===== config.mk =====
export PLATFORM = ihp-sg13g2
export DESIGN_NAME = vending_machine_top
export DESIGN_NICKNAME = d
export VERILOG_FILES = /design/src/rtl/vending_pkg.sv /design/src/rtl/vend_price_lut.sv /design/src/rtl/vending_machine_top.sv
export SDC_FILE = /design/constraint.sdc
export NUM_CORES = 1
export LEC_CHECK = 0
export BUFFER_PORTS_ARGS = -buffer_cell sg13g2_buf_2
export CORE_AREA = 18 18 81 84
export CTS_CLUSTER_SIZE = 6
export DETAILED_ROUTE_END_ITERATION = 10
export DIE_AREA = 0 0 99 102
export HOLD_SLACK_MARGIN = 0.08
export PLACE_DENSITY = 0.46
export SLEW_MARGIN = 10
export SYNTH_ARGS = -nofsm -noshare
export SYNTH_HDL_FRONTEND = slang
export SYNTH_SLANG_ARGS = --single-unit

===== constraint.sdc =====
create_clock -name clock -period 1.5 [get_ports clock]
set_input_delay 0.225 -clock clock [delete_from_list [all_inputs] [get_ports clock]]
set_output_delay 0.225 -clock clock [all_outputs]
set_load 0.005 [all_outputs]

===== src/rtl/vending_pkg.sv =====
// Shared constants and types for the vending controller.
// Prices and credit are in Rs.5 units.
package vending_pkg;
    localparam int CREDIT_W = 3;

    typedef logic [CREDIT_W-1:0] credit_t;

    localparam credit_t PRICE0 = 3'd3;
    localparam credit_t PRICE1 = 3'd4;
    localparam credit_t PRICE2 = 3'd5;
    localparam credit_t PRICE3 = 3'd6;

    localparam credit_t COIN5_UNITS  = 3'd1;
    localparam credit_t COIN10_UNITS = 3'd2;

    typedef enum logic [1:0] {IDLE, COLLECT, VEND} state_t;

    // A simultaneous coin5 is swallowed when coin10 is present.
    function automatic credit_t coin_units(input logic c5, input logic c10);
        if (c10)     return COIN10_UNITS;
        else if (c5) return COIN5_UNITS;
        else         return '0;
    endfunction
endpackage


===== src/rtl/vend_price_lut.sv =====
// Combinational item-select to price map.
module vend_price_lut
    import vending_pkg::*;
(
    input  logic [1:0] sel,
    output credit_t    price
);
    always_comb begin
        price = PRICE0;
        case (sel)
            2'd0: price = PRICE0;
            2'd1: price = PRICE1;
            2'd2: price = PRICE2;
            2'd3: price = PRICE3;
            default: price = PRICE0;
        endcase
    end
endmodule


===== src/rtl/vending_machine_top.sv =====
// Four-item coin vending FSM: accumulates Rs.5/Rs.10 credit, dispenses with
// at most one Rs.5 coin of change.
module vending_machine_top
    import vending_pkg::*;
(
    input  logic [1:0] sel,
    input  logic       clock,
    input  logic       reset,
    input  logic       coin5,
    input  logic       coin10,
    output logic       coin_out,
    output logic       dispense
);
    state_t     state;
    credit_t    credit;
    logic [1:0] sel_q;
    logic [1:0] sel_eff;
    credit_t    price;
    credit_t    units;
    credit_t    sum;

    // Only a transaction in progress is bound to the latched selection;
    // otherwise the live sel prices the coin that opens a new one.
    assign sel_eff = (state == COLLECT) ? sel_q : sel;
    assign units   = coin_units(coin5, coin10);
    assign sum     = credit + units;

    vend_price_lut u_lut (
        .sel   (sel_eff),
        .price (price)
    );

    always_ff @(posedge clock) begin
        if (!reset) begin
            state    <= IDLE;
            credit   <= '0;
            sel_q    <= '0;
            dispense <= 1'b0;
            coin_out <= 1'b0;
        end else begin
            dispense <= 1'b0;
            coin_out <= 1'b0;
            if (units != '0) begin
                if (state != COLLECT)
                    sel_q <= sel;
                if (sum < price) begin
                    credit <= sum;
                    state  <= COLLECT;
                end else begin
                    credit   <= '0;
                    state    <= VEND;
                    dispense <= 1'b1;
                    coin_out <= (sum != price);
                end
            end else if (state == VEND) begin
                state <= IDLE;
            end
        end
    end
endmodule


==> results by group, run 1 <==
STA
  • Clock Skew: 0.00954 ns
  • Worst relative slew slack: between 80% and 90%
  • Total negative slack: 0 ns
  • Setup violators final: 0
  • Final Hold Slack: between 0.2 and 0.25 ns
  • Fmax: 882 MHz
  • Final hold violation count: 0
  • Max-fanout violation count: 0
  • Fin crit period: 1.13 ns
  • Fin crit share: 75.6%
  • Worst Tran Pin Value: 0.258 ns
  • RSZ-0062 raised after global routing: false
  • Slew Viols, Final: 0

Power and ir drop
  • Pleak: between 150 and 200 nW
  • Power Dens Cells: 527 nW/um^2
  • Design Power: between 500 and 600 uW
  • Worst VDD drop: 1.97 mV

Placement
  • Port-buffer cells: 7
  • Total placed cells including tap cells: 74
  • Placer congestion estimate: ~0.45
  • Detailed Place HPWL: ~1.2 mm

Clock tree
  • CTS H-Tree Depth: 1
  • Post-cts sizing count: 0
  • Worst-skew pair later-pin latency: around 0.16 ns
  • Hold_buf cts: 0
  • TritonCTS clock tree: done
  • Clock buffer depth: 2
  • Root buf cell: buf_2
  • Reg clk slew, reported paths: 0.06 ns
  • Postcts setup bufs: 0
  • Number of CTS-inserted buffers: 3
  • Clock sinks: 9

Min path
  • Endpoint, Worst Hold: sel_q[0]
  • Worst hold start: reset
  • Hold Path Class: primary input to register
  • WHS Path Cells: 2

Detailed routing
  • Final wirelength: 1.53 mm
  • Starting DRT DRC Count: 91
  • DRC: 0
  • Via Count: 424
  • Post-route ant nets: 0
  • 1st-pass router iterations: 4
  • Average wire per standard cell: 19.6 um
  • Via density: between 5 and 6

Floorplanning
  • N_taps: 0
  • Die W: 99 um
  • Core area: 4010 um^2
  • Num rows: 17
  • DIE HEIGHT: 102 um
  • I/O pin cnt: 8
  • DIE AREA: 10100 um^2
  • Starting Density: 24.2%

Setup path
  • Slowest cell on crit path: or4_1
  • CP Capture Type: register
  • CP Launch Type: register
  • Biggest cell delay along the critical path: 0.28 ns
  • Reg-to-Reg Start: credit[0]
  • Arr. time, crit path: 1.18 ns
  • Flop2flop setup slack: 0.37 ns
  • Crit-path cells: a21oi_2, o21ai_1, a221oi_1, or4_1, a21oi_1
  • Setup CP Type: register to register
  • CP required: between 1.5 and 2 ns
  • Reg2reg end: credit[0]
  • Crit-path max FO: 4
  • R2R cell count: 5

Logic synthesis
  • Area leader, netlist: dfrbpq_1
  • Flops & latches, synth: 9
  • Count leader, synth: dfrbpq_1
  • Yosys cell types: 26
  • Synthesized area: 971 um^2
  • Sequential fraction of the synthesis area: 45.4%
  • Syn Area/Cell: ~17 um^2
  • Synth area leaders: dfrbpq_1, a21oi_1, mux2_1, o21ai_1, and2_1
  • Top cell type's share of synthesized area: between 40% and 50%
  • Synth cell count leaders: dfrbpq_1, a21oi_1, o21ai_1
  • Synth warn: 1
  • Primary FF master, synth: dfrbpq_1
  • Post-Syn Instances: 58

Layout
  • ANT cells: 0
  • Util after Layout: 28.2%
  • Area grow syn2layout: 16.6%
  • Fin nets: 85
  • Proportion of layout cells with a drive suffix above 1: 20.5%
  • Fillers: roughly 290
  • Finished Layout Cells: 78

Global routing
  • GR Util All Layers: 2.51%
  • Largest net degree at the start of global routing: 8
  • GRT Max-Usage Layer: Metal2
  • Grt Metal3 use: under 10%
  • Grt ovf: 0
  • GRT Metal2 Usage: 6.63%
  • Metal4 usage: 0%
  • Vias in the first global route: 478
  • First-pass GRT wire length: ~2.6 mm
  • Initial antenna violation count: 0

Run status
  • Outcome: finished clean

Job
  • MaxCap Viol Count: 0
-- per-layer routing --
metal / wire length (um) / share of wire, %
Metal5: 0 / 0
Metal2: 878 / 57
Metal3: 618 / 40
Metal4: 35 / 2.3
-- cells in the final DEF, fill, tap and decap left out --
cell,n
a21o_1,1
a21oi_1,8
a21oi_2,1
a221oi_1,1
and2_1,4
and3_1,2
buf_1,2
buf_2,10
dfrbpq_1,9
inv_1,4
mux2_1,3
mux2_2,1
nand2_1,2
nand2b_1,3
nand2b_2,1
nand3_1,1
nand4_1,1
nor2_1,1
nor2b_2,1
nor3_1,1
nor4_2,1
o21ai_1,6
or2_2,1
or3_1,1
or4_1,1
tiehi,9
xnor2_1,2
-- cell type report --
cell class / instances / area (um^2) / area share, %
multi-input cells: 44 / 499 / 44.1
inverters: 3 / 16.3 / 1.44
clock buffers: 3 / 27.2 / 2.40
clock inverters: 1 / 5.44 / 0.481
flip-flops and latches: 9 / 441 / 38.9
tie cells: 9 / 65.3 / 5.77
repair buffers: 9 / 78.0 / 6.89
-- kinds of logic (layout without fill, tap and decap cells) --
logic type | Yosys count | count (layout) | share of synthesized area (%)
AO/OA/AOI/OAI | 17 | 17 | 17.4
XOR/XNOR | 2 | 2 | 2.99
buffers and inverters | 4 | 16 | 2.43
flip-flops | 9 | 9 | 45.4
multiplexers | 4 | 4 | 7.66
other | 1 | 9 | 0.748
AND/OR/NAND/NOR | 21 | 21 | 23.4
-- metrics by stage --
step | area, um^2 | worst slack, ns
3_5_place_dp | 1100 | 0.270
4_1_cts | 1130 | 0.342
5_1_grt | 1130 | 0.254
3_3_place_gp | 1100 | 0.280
2_1_floorplan | 1030 | 0.498
6_report | 1130 | 0.366
-- sequential cells by signal, indices dropped and copies added, names as in the netlist --
signal / flops
coin_out: 1
dispense: 1
credit: 3
state: 2
sel_q: 2
-- worst max-delay path, delay by kind of cell (launching register included) --
family             cells  cell delay, ns
and+or+nand+nor        1            0.28
DFF                    1            0.23
AOI/OAI and AO/OA      4            0.51
-- how the worst max path moves through the flow --
stage	slack, ns	startpoint	endpoint	cells past startpoint
3_5_place_dp	0.27	coin5	credit[0]	6
4_1_cts	0.34	credit[0]	credit[0]	5
2_1_floorplan	0.50	coin5	dispense	5
5_1_grt	0.25	credit[0]	credit[0]	5
3_3_place_gp	0.28	coin5	credit[0]	6
6_report	0.37	credit[0]	credit[0]	5
-- where the power goes --
group / total [mW] / switching, mW / internal [mW]
registers: 0.369 / 0.00851 / 0.360
logic: 0.130 / 0.0705 / 0.0598
clock network: 0.0978 / 0.0558 / 0.0418
Power figures use the tool's default switching activity.
==> run 2, diff against run 1 <==
- clock period: 1.5 -> 1.1 ns (I/O delays scaled with it)
==> run 2 against run 1 <==
Die area did not move; routed wire length grew 11%; sequential cell count stayed put; total power increased by 40%; utilization increased by 1.4 points.
==> results by group, run 2 (same netlist as run 1, synthesis figures left out) <==
Floorplanning
  • Starting Density: between 20% and 30%
  • Die W: 99 um
  • N_taps: 0
  • Core area: 4010 um^2
  • DIE AREA: 10100 um^2
  • Num rows: 17
  • I/O pin cnt: 8
  • DIE HEIGHT: ~100 um

Power and ir drop
  • Worst VDD drop: around 3.6 mV
  • Comb pwr share: 24.2%
  • Design Power: 835 uW
  • Sw power: 189 uW
  • Clock power share: between 15 and 20%
  • Pleak: 176 nW
  • Flop pwr share: 60.2%
  • Switching fraction of total power: between 20% and 30%
  • Power Dens Cells: 704 nW/um^2
  • Internal power: 646 uW

Setup path
  • CP Launch Type: register
  • Crit-path max FO: 4
  • Critical path depth in cells: 5
  • Biggest cell delay along the critical path: 0.26 ns
  • Buf/Inv on CP: 0
  • CP Capture Type: register
  • Slowest cell on crit path: or4_1
  • Flop2flop setup slack: 0.03 ns
  • CP required: 1.15 ns
  • Reg-to-Reg Start: credit[0]
  • Critical path's top delay family: compound AO/OA/AOI/OAI gates
  • Arr. time, crit path: 1.11 ns
  • Setup CP Type: register to register
  • Reg2reg end: dispense
  • Crit-path cells: a21oi_2, o21ai_1, a21oi_1, or4_1, and3_1
  • R2R cell count: 5

Layout
  • Area grow syn2layout: 22.2%
  • Multi-input gate area in the final layout: 501 um^2
  • Util after Layout: 29.6%
  • Highest-count cells in the layout ignoring fill and taps: buf_2, tiehi, buf_1
  • Top Registers: credit: 3 flops, sel_q: 2 flops, state: 2 flops
  • Finished Layout Cells: 85
  • Proportion of layout cells with a drive suffix above 1: 21.2%
  • ANT cells: 0
  • Biggest register: credit
  • Commonest non-fill, non-tap cell in the layout: buf_2
  • Register Area: 443 um^2
  • Max reg flops: 3
  • Fillers: 294
  • Fin nets: 92

Clock tree
  • CTS H-Tree Depth: 1
  • Clock buffer depth: 2
  • Root buf cell: buf_2
  • Clock sinks: 9
  • Reg clk slew, reported paths: 0.06 ns
  • TritonCTS clock tree: done
  • Number of CTS-inserted buffers: 3
  • Hold_buf cts: 0
  • Worst-skew pair later-pin latency: 0.16 ns

Detailed routing
  • Via Count: approximately 470
  • Post-route ant nets: 0
  • Starting DRT DRC Count: 37
  • Average wire per standard cell: roughly 20 um
  • 1st-pass router iterations: 4
  • Via density: 5.52
  • DRC: 0
  • Final wirelength: 1.70 mm

STA
  • RSZ-0062 raised after global routing: true
  • Setup violators final: 0
  • Worst relative slew slack: 92.4%
  • Fin crit period: 1.07 ns
  • Max-fanout violation count: 0
  • Total negative slack: 0 ns
  • Fmax: 937 MHz
  • Slew Viols, Final: 0
  • Fin crit share: 97.0%
  • Final Hold Slack: 0.173 ns
  • Clock Skew: 0.00741 ns
  • Worst Tran Pin Value: 0.191 ns
  • Final hold violation count: 0

Global routing
  • Grt ovf: 0
  • Largest net degree at the start of global routing: 8
  • GR Util All Layers: 2.87%
  • Initial antenna violation count: 0
  • First-pass GRT wire length: 3.02 mm
  • Vias in the first global route: 493

Min path
  • Worst hold start: reset
  • Endpoint, Worst Hold: sel_q[0]
  • Hold Path Class: primary input to register
  • WHS Path Cells: 2

Placement
  • Total placed cells including tap cells: 80
  • Port-buffer cells: 7
  • Placer congestion estimate: 0.456
  • Detailed Place HPWL: 1.36 mm

Run status
  • Outcome: finished clean

Job
  • MaxCap Viol Count: 0
## run 2: changes by cell type in the layout (fill, tap and decap cells not counted)
cell / before / now
dfrbpq_2: 0 / 1
dfrbpq_1: 9 / 8
mux2_2: 1 / 2
mux2_1: 3 / 2
buf_1: 2 / 9
## run 2: area by class of cell
| class | count | share of cell area, % |
|---|---|---|
| Inverter | 3 | 1.38 |
| Multi-Input combinational cell | 44 | 42.2 |
| Clock buffer | 3 | 2.29 |
| Timing Repair Buffer | 16 | 10.9 |
| Sequential cell | 9 | 37.3 |
| Tie cell | 9 | 5.50 |
| Clock inverter | 1 | 0.459 |
## run 2: worst reg2reg max path, delay by kind of cell, from the launching register on
kind               cells  stage delay, ns
and+or+nand+nor        2            0.37
AOI/OAI and AO/OA      3            0.37
DFF                    1            0.21
## run 2: metrics by stage
step                cell area, um^2  setup slack [ns]
floorplan                      1030             0.104
global placement               1140            0.0219
finish                         1190            0.0329
CTS                            1180           0.00721
detailed placement             1140          -0.00911
global route                   1190           -0.0423
## run 2: how the worst max path moves through the flow
stage,start,to,slack (ns)
2_1_floorplan,credit[0],dispense,0.10
3_3_place_gp,coin5,dispense,0.02
3_5_place_dp,coin5,dispense,-0.009
4_1_cts,credit[0],dispense,0.007
5_1_grt,credit[0],dispense,-0.04
6_report,credit[0],dispense,0.03
## run 2: layer usage
metal	global-route usage, %	up-vias	part of all wire [%]	wire (um)
Metal4	0	0	2.1	36
Metal5	0	-	0	0
Metal3	4.24	6	43	728
Metal2	7.57	206	55	938
Metal1	-	257	-	-
## run 2: power groups by stage
stage,Sequential (mW),Clock [mW],Combinational [mW]
CTS,0.502,0.138,0.198
global route,0.505,0.154,0.233
global placement,0.510,0,0.197
floorplan,0.509,0,0.136
finish,0.503,0.130,0.203
detailed placement,0.510,0,0.197
## run 2: repair_timing
item	CTS	global route
setup buffers	0	1
endpoints found under the setup margin	0	7
resized for setup	0	2
